==> src/rtl/dll_lock_detect.sv <==
// Frequency-lock monitor: counts DLL clock cycles per reference-oscillator period and tracks lock.
// Optional lock-loss hysteresis (two consecutive bad windows to drop lock): define DLL_LOCK_HYST_EN.
module dll_lock_detect #(
    parameter int DIV_W    = 5,
    parameter int CNT_W    = 8,
    parameter int TOL      = 1,
    parameter int LOCK_CNT = 16
) (
    input  logic             clock,
    input  logic             resetb,
    input  logic             enable,
    input  logic             osc,
    input  logic [DIV_W-1:0] div,
    output logic             locked,
    output logic             lost,
    output logic [CNT_W-1:0] period,
    output logic             meas_valid
);

    localparam logic [CNT_W-1:0] PCNT_MAX  = {CNT_W{1'b1}};
    localparam logic [CNT_W-1:0] PCNT_PRE  = {{(CNT_W-1){1'b1}}, 1'b0};
    localparam logic [CNT_W-1:0] PCNT_ONE  = {{(CNT_W-1){1'b0}}, 1'b1};
    localparam logic [CNT_W-1:0] PCNT_ZERO = {CNT_W{1'b0}};
    localparam logic [7:0]       GCNT_MAX  = 8'hFF;
    localparam logic [7:0]       LOCK_TGT  = 8'(LOCK_CNT);
    localparam logic [CNT_W:0]   TOL_MAG   = (CNT_W+1)'(TOL);

    typedef enum logic [1:0] {
        ST_IDLE   = 2'd0,
        ST_ACQ    = 2'd1,
        ST_TRACK  = 2'd2,
        ST_LOCKED = 2'd3
    } state_t;

    state_t           state_q, state_d;
    logic [2:0]       sync_q, sync_d;
    logic [CNT_W-1:0] pcnt_q, pcnt_d;
    logic [7:0]       gcnt_q, gcnt_d;
    logic             locked_q, locked_d;
    logic             lost_q, lost_d;
    logic [CNT_W-1:0] period_q, period_d;
    logic             meas_valid_q, meas_valid_d;
`ifdef DLL_LOCK_HYST_EN
    logic             miss_q, miss_d;
    logic             stall_q, stall_d;
`endif

    logic             rise_s;
    logic             good_s;
    logic             bad_win_s;
    logic [CNT_W-1:0] pcnt_inc_s;
    logic [7:0]       gcnt_inc_s;

    // A window is good when the measured count is within TOL of div; saturated counts and div=0 never are.
    function automatic logic window_good(input logic [CNT_W-1:0] m, input logic [DIV_W-1:0] d);
        logic signed [CNT_W:0] diff;
        logic [CNT_W:0]        mag;
        diff = $signed({1'b0, m}) - $signed({{(CNT_W+1-DIV_W){1'b0}}, d});
        if (diff[CNT_W]) begin
            mag = $unsigned(-diff);
        end else begin
            mag = $unsigned(diff);
        end
        return (d != {DIV_W{1'b0}}) && (m != PCNT_MAX) && (mag <= TOL_MAG);
    endfunction

    assign rise_s     = sync_q[1] & ~sync_q[2];
    assign good_s     = window_good(pcnt_q, div);
    assign pcnt_inc_s = (pcnt_q == PCNT_MAX) ? PCNT_MAX : (pcnt_q + PCNT_ONE);
    assign gcnt_inc_s = (gcnt_q == GCNT_MAX) ? GCNT_MAX : (gcnt_q + 8'd1);

    // Next-state, counter and output logic.
    always_comb begin
        state_d      = state_q;
        sync_d       = {sync_q[1:0], osc};
        pcnt_d       = pcnt_q;
        gcnt_d       = gcnt_q;
        locked_d     = locked_q;
        lost_d       = 1'b0;
        period_d     = period_q;
        meas_valid_d = 1'b0;
        bad_win_s    = 1'b0;
`ifdef DLL_LOCK_HYST_EN
        miss_d       = miss_q;
        stall_d      = stall_q;
`endif
        if (!enable) begin
            // Intentional disable: no lost pulse, period keeps its last value.
            state_d  = ST_IDLE;
            pcnt_d   = PCNT_ZERO;
            gcnt_d   = 8'd0;
            locked_d = 1'b0;
`ifdef DLL_LOCK_HYST_EN
            miss_d   = 1'b0;
            stall_d  = 1'b0;
`endif
        end else begin
            case (state_q)
                ST_IDLE: begin
                    state_d = ST_ACQ;
                    pcnt_d  = PCNT_ZERO;
                end
                ST_ACQ: begin
                    // The first window is partial; restart counting without reporting it.
                    if (rise_s) begin
                        pcnt_d  = PCNT_ONE;
                        state_d = ST_TRACK;
                    end else begin
                        pcnt_d = pcnt_inc_s;
                    end
                end
                ST_TRACK: begin
                    if (rise_s) begin
                        pcnt_d       = PCNT_ONE;
                        period_d     = pcnt_q;
                        meas_valid_d = 1'b1;
                        if (good_s) begin
                            gcnt_d = gcnt_inc_s;
                            if (gcnt_inc_s >= LOCK_TGT) begin
                                state_d  = ST_LOCKED;
                                locked_d = 1'b1;
                            end else begin
                                state_d = ST_TRACK;
                            end
                        end else begin
                            gcnt_d = 8'd0;
                        end
                    end else begin
                        pcnt_d = pcnt_inc_s;
                    end
                end
                ST_LOCKED: begin
                    if (rise_s) begin
                        pcnt_d       = PCNT_ONE;
                        period_d     = pcnt_q;
                        meas_valid_d = 1'b1;
`ifdef DLL_LOCK_HYST_EN
                        // A window already judged as a stall is not judged a second time.
                        stall_d = 1'b0;
                        if (good_s) begin
                            miss_d = 1'b0;
                        end else begin
                            bad_win_s = ~stall_q;
                        end
`else
                        bad_win_s = ~good_s;
`endif
                    end else begin
                        pcnt_d = pcnt_inc_s;
                        // Counter about to saturate with no osc edge: the window is bad right now.
                        if (pcnt_q == PCNT_PRE) begin
                            bad_win_s = 1'b1;
`ifdef DLL_LOCK_HYST_EN
                            stall_d   = 1'b1;
`endif
                        end else begin
                            bad_win_s = 1'b0;
                        end
                    end
                    if (bad_win_s) begin
`ifdef DLL_LOCK_HYST_EN
                        if (miss_q) begin
                            state_d  = ST_TRACK;
                            locked_d = 1'b0;
                            lost_d   = 1'b1;
                            gcnt_d   = 8'd0;
                            miss_d   = 1'b0;
                            stall_d  = 1'b0;
                        end else begin
                            miss_d = 1'b1;
                        end
`else
                        state_d  = ST_TRACK;
                        locked_d = 1'b0;
                        lost_d   = 1'b1;
                        gcnt_d   = 8'd0;
`endif
                    end else begin
                        state_d = ST_LOCKED;
                    end
                end
                default: begin
                    state_d  = ST_IDLE;
                    pcnt_d   = PCNT_ZERO;
                    gcnt_d   = 8'd0;
                    locked_d = 1'b0;
                end
            endcase
        end
    end

    // State and output registers with asynchronous active-low reset.
    always_ff @(posedge clock or negedge resetb) begin
        if (!resetb) begin
            state_q      <= ST_IDLE;
            sync_q       <= 3'b000;
            pcnt_q       <= PCNT_ZERO;
            gcnt_q       <= 8'd0;
            locked_q     <= 1'b0;
            lost_q       <= 1'b0;
            period_q     <= PCNT_ZERO;
            meas_valid_q <= 1'b0;
`ifdef DLL_LOCK_HYST_EN
            miss_q       <= 1'b0;
            stall_q      <= 1'b0;
`endif
        end else begin
            state_q      <= state_d;
            sync_q       <= sync_d;
            pcnt_q       <= pcnt_d;
            gcnt_q       <= gcnt_d;
            locked_q     <= locked_d;
            lost_q       <= lost_d;
            period_q     <= period_d;
            meas_valid_q <= meas_valid_d;
`ifdef DLL_LOCK_HYST_EN
            miss_q       <= miss_d;
            stall_q      <= stall_d;
`endif
        end
    end

    assign locked     = locked_q;
    assign lost       = lost_q;
    assign period     = period_q;
    assign meas_valid = meas_valid_q;

endmodule
==> config.mk <==
export PLATFORM = ihp-sg13g2
export DESIGN_NAME = dll_lock_detect
export DESIGN_NICKNAME = d
export VERILOG_FILES = /design/src/rtl/dll_lock_detect.sv
export SDC_FILE = /design/constraint.sdc
export NUM_CORES = 1
export LEC_CHECK = 0
export BUFFER_PORTS_ARGS = -buffer_cell sg13g2_buf_4
export CAP_MARGIN = 20
export CORE_MARGIN = 20
export CORE_UTILIZATION = 40
export CTS_BUF_LIST = sg13g2_buf_16
export CTS_CLUSTER_SIZE = 6
export DETAILED_ROUTE_END_ITERATION = 7
export MAX_ROUTING_LAYER = Metal4
export PLACE_DENSITY = 0.59
export SLEW_MARGIN = 40
export SYNTH_ARGS = -nofsm -noshare
export SYNTH_HDL_FRONTEND = slang
export SYNTH_SLANG_ARGS = --single-unit
==> constraint.sdc <==
create_clock -name clock -period 2.02 [get_ports clock]
set_clock_uncertainty 0.15 [all_clocks]
set_input_delay 0.101 -clock clock [delete_from_list [all_inputs] [get_ports clock]]
set_output_delay 0.101 -clock clock [all_outputs]
set_load 0.01 [all_outputs]
==> results of run 1 <==
-- layout by cell type (no fill, tap or decap), drive strengths merged --
cell,count
a21o,10
a21oi,24
a221oi,5
a22oi,4
and2,12
and3,6
and4,3
buf,54
dfrbpq,32
dlygate4sd3,3
inv,12
mux2,13
nand2,12
nand2b,13
nand3,10
nand3b,6
nand4,3
nor2,9
nor2b,8
nor3,7
nor4,5
o21ai,16
or2,2
or3,1
or4,3
xnor2,3
-- repair_timing --
action | 4_1_cts | 5_1_grt
hold buffers | 3 | 0
setup endpoints to repair | 0 | 10
resized for setup | 0 | 5
hold endpoints to repair | 8 | 0
setup buffers | 0 | 6
-- layer usage --
| layer | wire length [um] | track usage [%] | part of all wire (%) |
|---|---|---|---|
| Metal2 | 3100 | 11.8 | 49 |
| Metal5 | 0 | - | 0 |
| Metal4 | 142 | 0 | 2.2 |
| Metal3 | 3080 | 8.65 | 49 |
-- cells in the mapped netlist, types with 4 or more instances --
master / count / share of area [%]
dfrbpq_1: 32 / 43
and2_1: 12 / 3.0
nand3b_1: 6 / 2.1
a22oi_1: 4 / 1.2
nor3_1: 6 / 1.5
and3_1: 6 / 2.1
o21ai_1: 16 / 4.0
a21o_1: 10 / 3.5
nor4_1: 5 / 1.5
a21oi_1: 23 / 5.7
nand2b_1: 12 / 3.0
mux2_1: 13 / 6.5
nor2b_1: 8 / 2.0
inv_1: 12 / 1.8
nand2_1: 12 / 2.4
nor2_1: 8 / 1.6
nand3_1: 10 / 2.5
a221oi_1: 5 / 2.0
-- sequential cells by signal, summed over array words and instances (netlist names) --
register / count
gcnt_q: 8
locked: 1
lost: 1
meas_valid: 1
pcnt_q: 8
period: 8
state_q: 2
sync_q: 3
-- through the flow --
step | total power, mW | cells | TNS (ps) | cell area [um^2]
finish | 1.88 | 276 | 0 | 4470
global route | 1.93 | 276 | -428 | 4470
CTS | 1.89 | 270 | 0 | 4400
detailed placement | 1.01 | 258 | 0 | 3940
global placement | 1.01 | 258 | 0 | 3940
floorplan | 0.965 | 228 | 0 | 3650
-- worst max-delay path: stages (launching register included) --
cell	delay (ps)
dfrbpq_2	180
buf_1	70
nand3b_1	160
and2_1	160
a22oi_1	100
nand2b_1	130
a21oi_1	80
nor3_1	220
nor2_2	100
buf_8	100
a21oi_2	160
o21ai_1	100
mux2_1	130
-- power by group through the flow --
stage | clock (mW) | combinational [mW] | sequential (mW)
floorplan | 0 | 0.0756 | 0.890
global placement | 0 | 0.118 | 0.891
detailed placement | 0 | 0.117 | 0.891
CTS | 0.879 | 0.122 | 0.885
global route | 0.900 | 0.140 | 0.886
finish | 0.867 | 0.128 | 0.885
-- final cells by class --
cell class / count / area share, %
flip-flops and latches: 32 / 35.1
inverters: 12 / 1.46
clock buffers: 9 / 9.13
repair buffers: 48 / 11.9
multi-input cells: 175 / 42.3
-- worst paths after layout --
check,start,endpoint,cells past startpoint
worst max register to register,pcnt_q[0],gcnt_q[3],12
min in group asynchronous,resetb,gcnt_q[3],2
worst min-delay path,sync_q[0],sync_q[1],0
worst min register to register,sync_q[0],sync_q[1],0
worst max-delay path,pcnt_q[0],gcnt_q[3],12
max in group asynchronous,resetb,pcnt_q[0],4
-- kinds of logic (layout without fill, tap and decap cells) --
group / count (synthesis) / after routing / synth area share [%]
AND/OR/NAND/NOR: 100 / 100 / 26.8
AO/OA/AOI/OAI: 59 / 59 / 16.7
flip-flops: 32 / 32 / 42.9
buffers and inverters: 21 / 69 / 5.86
multiplexers: 13 / 13 / 6.46
XOR/XNOR: 3 / 3 / 1.19
==> results_tabular.tex, run 1 <==
\begin{tabular}{lr}
\hline
Metric & Value \\
\hline
\multicolumn{2}{l}{\textbf{Detailed routing}} \\
DRT iter0 DRCs & 100 \\
Final Routed Wirelength & roughly 6300 um \\
Antenna-violating nets left & 0 \\
DRC viols & 0 \\
Number of search-and-repair iterations in the first detailed-routing pass & 4 \\
Average wire per standard cell & $\sim$23 um \\
Overall via count from detail\_route & 1783 \\
DR vias/cell & between 6 and 7 \\
\multicolumn{2}{l}{\textbf{GRT}} \\
Largest net degree at the start of global routing & 9 \\
Vias in the first global route & $\sim$1900 \\
GR Overflow Total & 0 \\
First-pass GRT wire length & $\sim$10000 um \\
GRT Total Usage & about 7\% \\
Initial antenna violation count & 0 \\
\multicolumn{2}{l}{\textbf{STA}} \\
Setup violation total in the final timing report & 0 \\
Slew headroom & between 80 and 90\% \\
Worst Max-Slew Pin Slew & about 260 ps \\
Worst-case setup margin in the final layout & 52.1 ps \\
Unrepaired setup endpoints after global routing & true \\
Hold\_ws & approximately 40 ps \\
Count of final hold-check violations & 0 \\
Period Utilization, post-route & 97.4\% \\
Pins Over Slew Limit & 0 \\
FMAX & 0.508 GHz \\
Final critical path time including I/O delays and setup & around 2000 ps \\
Pins over their fanout limit & 0 \\
\multicolumn{2}{l}{\textbf{Die}} \\
I/O pin total & 20 \\
Height of the die & roughly 140 um \\
Row cnt & 24 \\
Starting Density & between 40\% and 50\% \\
Tap Count & 0 \\
Die area & approximately 18000 um\^{}2 \\
Die Width & approximately 140 um \\
Floorplan Core Area & 8620 um\^{}2 \\
\multicolumn{2}{l}{\textbf{Final layout}} \\
Synth-to-layout area growth & 22.4\% \\
Fill cell count & 480 \\
Antenna cell count & 0 \\
Sequential standard cell area & roughly 1600 um\^{}2 \\
Area used by multi-input combinational logic & $\sim$1900 um\^{}2 \\
Share of post-route cells with drive strength above 1 & approximately 14\% \\
Core occupancy in the finished layout & about half \\
Post-layout nets & roughly 290 \\
\multicolumn{2}{l}{\textbf{Outcome}} \\
Status & completed \\
\multicolumn{2}{l}{\textbf{Critical path}} \\
Arrival time worst endpoint & around 1900 ps \\
Critical path class & reg2reg \\
Reg-to-reg setup timing slack & between 50 and 60 ps \\
Kind of end point of the critical path & flop \\
Worst Path Max Fanout & 8 \\
CP Launch Type & flop \\
CP Data Required Time & approximately 1900 ps \\
\multicolumn{2}{l}{\textbf{Synth}} \\
Synth Flop Type & dfrbpq\_1 \\
Net count of the mapped netlist & approximately 240 \\
Count of warnings emitted by yosys & 1 \\
Post-synth design cell area & 3650 um\^{}2 \\
Sequential cell area fraction in the yosys report & a little over two fifths \\
Synthesized netlist cell count & between 200 and 250 \\
Count of distinct cell types in the synthesized netlist & 33 \\
Synthesis-stage register bit count & 32 \\
Average size of a mapped cell & roughly 16 um\^{}2 \\
\multicolumn{2}{l}{\textbf{Pwr}} \\
Worst VDD drop & approximately 3.7 mV \\
Combinational fraction of design power & approximately 7\% \\
Fraction of power consumed by the clock network & roughly 46\% \\
Fraction of power spent switching nets & roughly 16\% \\
Net switching power figure & just under 300 uW \\
Leakage power total & just under 300 nW \\
Cell Pwr Density & between 400 and 500 nW/um\^{}2 \\
Internal power contribution & 1.58 mW \\
Sequential power share & between 40\% and 50\% \\
\multicolumn{2}{l}{\textbf{Clocking}} \\
Root Buffer Master & buf\_16 \\
Clock insertion delay at the later pin of the skew report & about 160 ps \\
TritonCTS Sinks & 32 \\
Total clock buffers created by CTS & 9 \\
H-tree depth & 3 \\
Clock slew at the register clock pins of the worst setup and hold paths & about 20 ps \\
Number of buffers on the longest clock path & 2 \\
Clock tree from TritonCTS & built \\
\multicolumn{2}{l}{\textbf{Placed design}} \\
Dpl hpwl & about 4700 um \\
\# port buffers & 19 \\
Last weighted congestion value of the routability-driven placer & $\sim$0.59 \\
Worst setup slack before clock tree synthesis & between 50 and 60 ps \\
\multicolumn{2}{l}{\textbf{Job}} \\
Number of max-cap violations & 0 \\
\multicolumn{2}{l}{\textbf{Hold path}} \\
Class of the most critical hold timing path & reg2reg \\
\hline
\end{tabular}
(Power assumes the default switching activity.)
==> run 2, diff against run 1 <==
--- a/config.mk
+++ b/config.mk
@@ -14,6 +14,7 @@
 export DETAILED_ROUTE_END_ITERATION = 7
 export MAX_ROUTING_LAYER = Metal4
 export PLACE_DENSITY = 0.59
+export REMOVE_ABC_BUFFERS = 1
 export SLEW_MARGIN = 40
 export SYNTH_ARGS = -nofsm -noshare
 export SYNTH_HDL_FRONTEND = slang
==> results_tabular.tex, run 2 (synthesized netlist as in run 1, its figures left out) <==
\begin{tabular}{lr}
\hline
Metric & Value \\
\hline
\multicolumn{2}{l}{\textbf{Detailed routing}} \\
DRT iter0 DRCs & slightly below 80 \\
Number of search-and-repair iterations in the first detailed-routing pass & 4 \\
Final Routed Wirelength & $\sim$6600 um \\
Overall via count from detail\_route & 1808 \\
DRC viols & 0 \\
Average wire per standard cell & around 24 um \\
DR vias/cell & around 6.5 \\
Antenna-violating nets left & 0 \\
\multicolumn{2}{l}{\textbf{Clocking}} \\
Number of buffers on the longest clock path & 2 \\
Clock insertion delay at the later pin of the skew report & about 160 ps \\
Clock slew at the register clock pins of the worst setup and hold paths & about 20 ps \\
Clock tree from TritonCTS & built \\
TritonCTS Sinks & 32 \\
Total clock buffers created by CTS & 9 \\
H-tree depth & 3 \\
Root Buffer Master & buf\_16 \\
\multicolumn{2}{l}{\textbf{Critical path}} \\
CP Data Required Time & $\sim$1900 ps \\
Kind of end point of the critical path & flop \\
Delay contributed by the slowest stage of the critical path & around 240 ps \\
Arrival time worst endpoint & about 1800 ps \\
Critical path class & reg2reg \\
Worst Path Max Fanout & 7 \\
CP Launch Type & flop \\
Worst-path cell with the longest stage delay & or4\_1 \\
Cell chain of the critical path & nor2b\_1 -> nor2\_1 -> nor4\_1 -> nand3b\_1 -> a21oi\_1 -> or4\_1 -> nor2\_2 -> nand3\_1 -> buf\_2 -> o21ai\_1 -> mux2\_1 \\
\multicolumn{2}{l}{\textbf{Die}} \\
Floorplan Core Area & about 8600 um\^{}2 \\
Height of the die & roughly 140 um \\
Die area & around 18000 um\^{}2 \\
Starting Density & around 42\% \\
Tap Count & 0 \\
Die Width & approximately 140 um \\
Row cnt & 24 \\
I/O pin total & 20 \\
\multicolumn{2}{l}{\textbf{Placed design}} \\
Post-place instance area & 3980 um\^{}2 \\
Worst setup slack before clock tree synthesis & approximately 56 ps \\
\# port buffers & 19 \\
Dpl hpwl & between 5000 and 6000 um \\
Placed Cells & between 200 and 300 \\
Last weighted congestion value of the routability-driven placer & about 0.58 \\
\multicolumn{2}{l}{\textbf{Final layout}} \\
Non-filler instance count after layout & 280 \\
Antenna cell count & 0 \\
Synth-to-layout area growth & 22.2\% \\
Layout Cell Area excl Fill & roughly 4500 um\^{}2 \\
Core occupancy in the finished layout & about half \\
Commonest non-fill, non-tap cell in the layout & dfrbpq\_1 \\
Post-layout nets & 291 \\
Share of post-route cells with drive strength above 1 & approximately 14\% \\
Highest-count cells in the layout ignoring fill and taps & dfrbpq\_1 (31), buf\_1 (27), a21oi\_1 (23), buf\_4 (19), o21ai\_1 (16) \\
\multicolumn{2}{l}{\textbf{GRT}} \\
GR Overflow Total & 0 \\
First-pass GRT wire length & 10900 um \\
Initial antenna violation count & 0 \\
Largest net degree at the start of global routing & 9 \\
GRT Total Usage & approximately 7.4\% \\
Vias in the first global route & between 1500 and 2000 \\
\multicolumn{2}{l}{\textbf{STA}} \\
Worst-case setup margin in the final layout & between 100 and 150 ps \\
FMAX & 0.524 GHz \\
Count of final hold-check violations & 0 \\
Setup violation total in the final timing report & 0 \\
Slew headroom & between 90\% and 100\% \\
Period Utilization, post-route & a little over nine tenths \\
Final critical path time including I/O delays and setup & roughly 1900 ps \\
Hold\_ws & about 16 ps \\
TNS Setup & 0 ps \\
Pins Over Slew Limit & 0 \\
Worst Max-Slew Pin Slew & 249 ps \\
Pins over their fanout limit & 0 \\
\multicolumn{2}{l}{\textbf{Job}} \\
Number of max-cap violations & 0 \\
\multicolumn{2}{l}{\textbf{Outcome}} \\
Status & completed \\
\multicolumn{2}{l}{\textbf{Hold path}} \\
Class of the most critical hold timing path & in2async \\
\multicolumn{2}{l}{\textbf{Pwr}} \\
Total design power & about 1.9 mW \\
Cell Pwr Density & roughly 420 nW/um\^{}2 \\
Leakage power total & $\sim$290 nW \\
Worst VDD drop & between 4 and 5 mV \\
\hline
\end{tabular}
-- run 2: area by class of cell --
type                            instances  area, um^2
Sequential cell                        32        1570
Fill cell                             491        4160
Timing Repair Buffer                   52         541
Inverter                               12        65.3
Multi-Input combinational cell        175        1880
Clock buffer                            9         408
-- run 2: repair_timing --
action / CTS / global route
endpoints found under the setup margin: 0 / 11
setup buffers: 0 / 4
resized for setup: 0 / 4
hold endpoints to repair: 4 / 0
hold buffers: 2 / 0
-- run 2: path summary, 6_finish.rpt --
kind,from,endpoint,slack (ps),cells past startpoint
max in group asynchronous,resetb,pcnt_q[4],1270,3
hold / removal,resetb,sync_q[1],20,1
setup / recovery,pcnt_q[2],gcnt_q[4],110,11
setup reg to reg,pcnt_q[2],gcnt_q[4],110,11
hold reg to reg,sync_q[0],sync_q[1],40,0
min in group clock,sync_q[0],sync_q[1],40,0
-- run 2: power by group --
group,internal [mW],switching [mW],total [mW]
registers,0.877,0.00861,0.886
logic,0.0566,0.0661,0.123
clock network,0.645,0.223,0.868
total,1.58,0.298,1.88
-- run 2: critical path, delay by kind of cell, from the launching register on --
kind	cells	cell delay (ps)
compound gates	2	190
buf+inv	1	110
flops	1	220
mux	1	120
simple gates	7	1010
-- run 2: metal layers --
| layer | share of wire, % | track usage (%) | vias up | routed length [um] |
|---|---|---|---|---|
| Metal4 | 3.7 | 0.182 | 0 | 244 |
| Metal3 | 48 | 8.99 | 42 | 3160 |
| Metal5 | 0 | - | - | 0 |
| Metal2 | 49 | 12.6 | 818 | 3220 |
| Metal1 | - | - | 948 | - |
==> run 3, diff against run 2 <==
--- a/config.mk
+++ b/config.mk
@@ -5,7 +5,7 @@
 export SDC_FILE = /design/constraint.sdc
 export NUM_CORES = 1
 export LEC_CHECK = 0
-export BUFFER_PORTS_ARGS = -buffer_cell sg13g2_buf_4
+export BUFFER_PORTS_ARGS = -buffer_cell sg13g2_buf_2
 export CAP_MARGIN = 20
 export CORE_MARGIN = 20
 export CORE_UTILIZATION = 40
@@ -13,7 +13,7 @@
 export CTS_CLUSTER_SIZE = 6
 export DETAILED_ROUTE_END_ITERATION = 7
 export MAX_ROUTING_LAYER = Metal4
-export PLACE_DENSITY = 0.59
+export PLACE_DENSITY = 0.57
 export REMOVE_ABC_BUFFERS = 1
 export SLEW_MARGIN = 40
 export SYNTH_ARGS = -nofsm -noshare
==> constraint.sdc (replaced) <==
create_clock -name clock -period 1.91 [get_ports clock]
set_clock_uncertainty 0.15 [all_clocks]
set_input_delay 0 -clock clock [delete_from_list [all_inputs] [get_ports clock]]
set_output_delay 0 -clock clock [all_outputs]
set_load 0.01 [all_outputs]
==> results_tabular.tex, run 3 (synthesized netlist as in run 1, its figures left out) <==
\begin{tabular}{lr}
\hline
Metric & Value \\
\hline
\multicolumn{2}{l}{\textbf{Placed design}} \\
\# port buffers & 19 \\
Placed Cells & 274 \\
Last weighted congestion value of the routability-driven placer & a little under 0.6 \\
Post-place instance area & 3960 um\^{}2 \\
Dpl hpwl & 5270 um \\
\multicolumn{2}{l}{\textbf{Critical path}} \\
Cells on worst reg2reg path & 10 \\
Arrival time worst endpoint & between 1500 and 2000 ps \\
Critical path class & reg2reg \\
Reg-to-reg startpoint & pcnt\_q[1] \\
Kind of end point of the critical path & flop \\
Dominant delay contributor by cell family on the critical path & simple AND/OR/NAND/NOR gates \\
Worst-path cell with the longest stage delay & a221oi\_1 \\
Critical register-to-register path endpoint & locked \\
Buffers plus inverters on the worst setup path & 1 \\
Cell chain of the critical path & xnor2\_1 -> nand4\_1 -> a21o\_1 -> a221oi\_1 -> nand3b\_1 -> or4\_1 -> nor2\_2 -> buf\_8 -> nand4\_1 -> a221oi\_1 \\
Reg-to-reg setup timing slack & -30 ps \\
CP Data Required Time & about 1800 ps \\
Worst Path Max Fanout & 8 \\
CP Launch Type & flop \\
Delay contributed by the slowest stage of the critical path & between 200 and 250 ps \\
\multicolumn{2}{l}{\textbf{Detailed routing}} \\
DRT iter0 DRCs & 74 \\
DR vias/cell & 6.30 \\
Overall via count from detail\_route & 1858 \\
Average wire per standard cell & around 23 um \\
DRC viols & 0 \\
Final Routed Wirelength & 6870 um \\
Number of search-and-repair iterations in the first detailed-routing pass & 4 \\
Antenna-violating nets left & 0 \\
\multicolumn{2}{l}{\textbf{GRT}} \\
GR Overflow Total & 0 \\
GRT Total Usage & around 7.5\% \\
Largest net degree at the start of global routing & 9 \\
First-pass GRT wire length & 11000 um \\
Initial antenna violation count & 0 \\
Vias in the first global route & around 1900 \\
\multicolumn{2}{l}{\textbf{Die}} \\
Starting Density & a little over two fifths \\
Floorplan Core Area & roughly 8600 um\^{}2 \\
Row cnt & 24 \\
Tap Count & 0 \\
Die area & 18400 um\^{}2 \\
Die Width & between 100 and 150 um \\
Height of the die & around 140 um \\
I/O pin total & 20 \\
\multicolumn{2}{l}{\textbf{Final layout}} \\
Synth-to-layout area growth & 23.8\% \\
Antenna cell count & 0 \\
Commonest non-fill, non-tap cell in the layout & buf\_1 \\
Core occupancy in the finished layout & a little over half \\
Layout Cell Area excl Fill & between 4000 and 5000 um\^{}2 \\
Share of post-route cells with drive strength above 1 & 15.6\% \\
Non-filler instance count after layout & just under 300 \\
Highest-count cells in the layout ignoring fill and taps & buf\_1 (38), dfrbpq\_1 (30), buf\_2 (25), a21oi\_1 (21), o21ai\_1 (16) \\
Post-layout nets & between 300 and 400 \\
\multicolumn{2}{l}{\textbf{STA}} \\
Worst-case setup margin in the final layout & -25.0 ps \\
Slew headroom & 90.1\% \\
Worst Max-Slew Pin Slew & 249 ps \\
Unrepaired setup endpoints after global routing & true \\
Pins Over Slew Limit & 0 \\
Pins over their fanout limit & 0 \\
Count of final hold-check violations & 0 \\
Final critical path time including I/O delays and setup & slightly below 2000 ps \\
Period Utilization, post-route & 101\% \\
Setup violation total in the final timing report & 6 \\
TNS Setup & -82.7 ps \\
FMAX & $\sim$0.52 GHz \\
\multicolumn{2}{l}{\textbf{Job}} \\
Number of max-cap violations & 0 \\
\multicolumn{2}{l}{\textbf{Pwr}} \\
Cell Pwr Density & about 440 nW/um\^{}2 \\
Total design power & between 1.5 and 2 mW \\
Worst VDD drop & 5.17 mV \\
Leakage power total & about 290 nW \\
\multicolumn{2}{l}{\textbf{Clocking}} \\
Total clock buffers created by CTS & 9 \\
Clock insertion delay at the later pin of the skew report & roughly 160 ps \\
Number of buffers on the longest clock path & 2 \\
Root Buffer Master & buf\_16 \\
H-tree depth & 3 \\
Clock tree from TritonCTS & built \\
Clock slew at the register clock pins of the worst setup and hold paths & around 20 ps \\
TritonCTS Sinks & 32 \\
\multicolumn{2}{l}{\textbf{Hold path}} \\
Class of the most critical hold timing path & reg2reg \\
Hold EP & sync\_q[1] \\
Min-delay src & sync\_q[0] \\
Number of stages on the worst hold path & 0 \\
\multicolumn{2}{l}{\textbf{Outcome}} \\
Violated checks & setup timing \\
Status & finished, violations left \\
\hline
\end{tabular}
## run 3: cell types whose count changed in the layout (fill, tap and decap cells not counted)
cell	delta
dfrbpq_1	-1
dfrbpq_2	+1
buf_4	-19
a21oi_1	-2
buf_8	+1
buf_1	+11
nor4_1	-1
buf_2	+21
a21oi_2	+2
nor4_2	+1
dlygate4sd3_1	+1
## run 3: cell type report
| type | instances | area (um^2) |
|---|---|---|
| fill | 489 | 4100 |
| timing repair buffer | 67 | 575 |
| inverter | 12 | 65.3 |
| clock buffer | 9 | 408 |
| multi-input combinational | 175 | 1900 |
| sequential | 32 | 1570 |
## run 3: worst register-to-register path: stages, from the launching register on
cell and delay, ps:
dfrbpq_1 200, xnor2_1 130, nand4_1 150, a21o_1 150
a221oi_1 140, nand3b_1 150, or4_1 210, nor2_2 80
buf_8 100, nand4_1 90, a221oi_1 220
## run 3: worst max-delay path by stage
stage               slack [ps]         to  cells after the start  startpoint
finish                     -30     locked                     10   pcnt_q[1]
floorplan                  -60  gcnt_q[3]                     10   pcnt_q[2]
CTS                        -20     locked                     10   pcnt_q[0]
detailed placement        -110     locked                     10   pcnt_q[0]
global placement          -120     locked                     10   pcnt_q[0]
global route              -190     locked                     11   pcnt_q[0]
## run 3: layer usage
| metal | wire length (um) | GRT usage, % | up-vias |
|---|---|---|---|
| Metal1 | - | - | 989 |
| Metal2 | 3570 | 13.1 | 834 |
| Metal3 | 3170 | 9.04 | 35 |
| Metal4 | 126 | 0 | 0 |
| Metal5 | 0 | - | - |
## run 3: power by group
part	total, mW	switching, mW	internal [mW]
sequential	0.937	0.00936	0.928
combinational	0.139	0.0747	0.0637
clock	0.909	0.227	0.682
total	1.98	0.311	1.67
## run 3: per-stage QoR
stage	hold slack, ps	worst slack, ps
floorplan	-118	-62.2
global route	44.3	-188
finish	41.5	-25.0
global placement	-57.9	-123
detailed placement	-57.9	-115
CTS	42.6	-22.7
## run 3: timing repair
item,CTS,global route
cloned,0,0
gates resized for setup,7,3
hold buffers,3,0
setup endpoints to repair,10,11
setup buffers,6,3
hold endpoints to repair,8,0
pin swaps,8,4
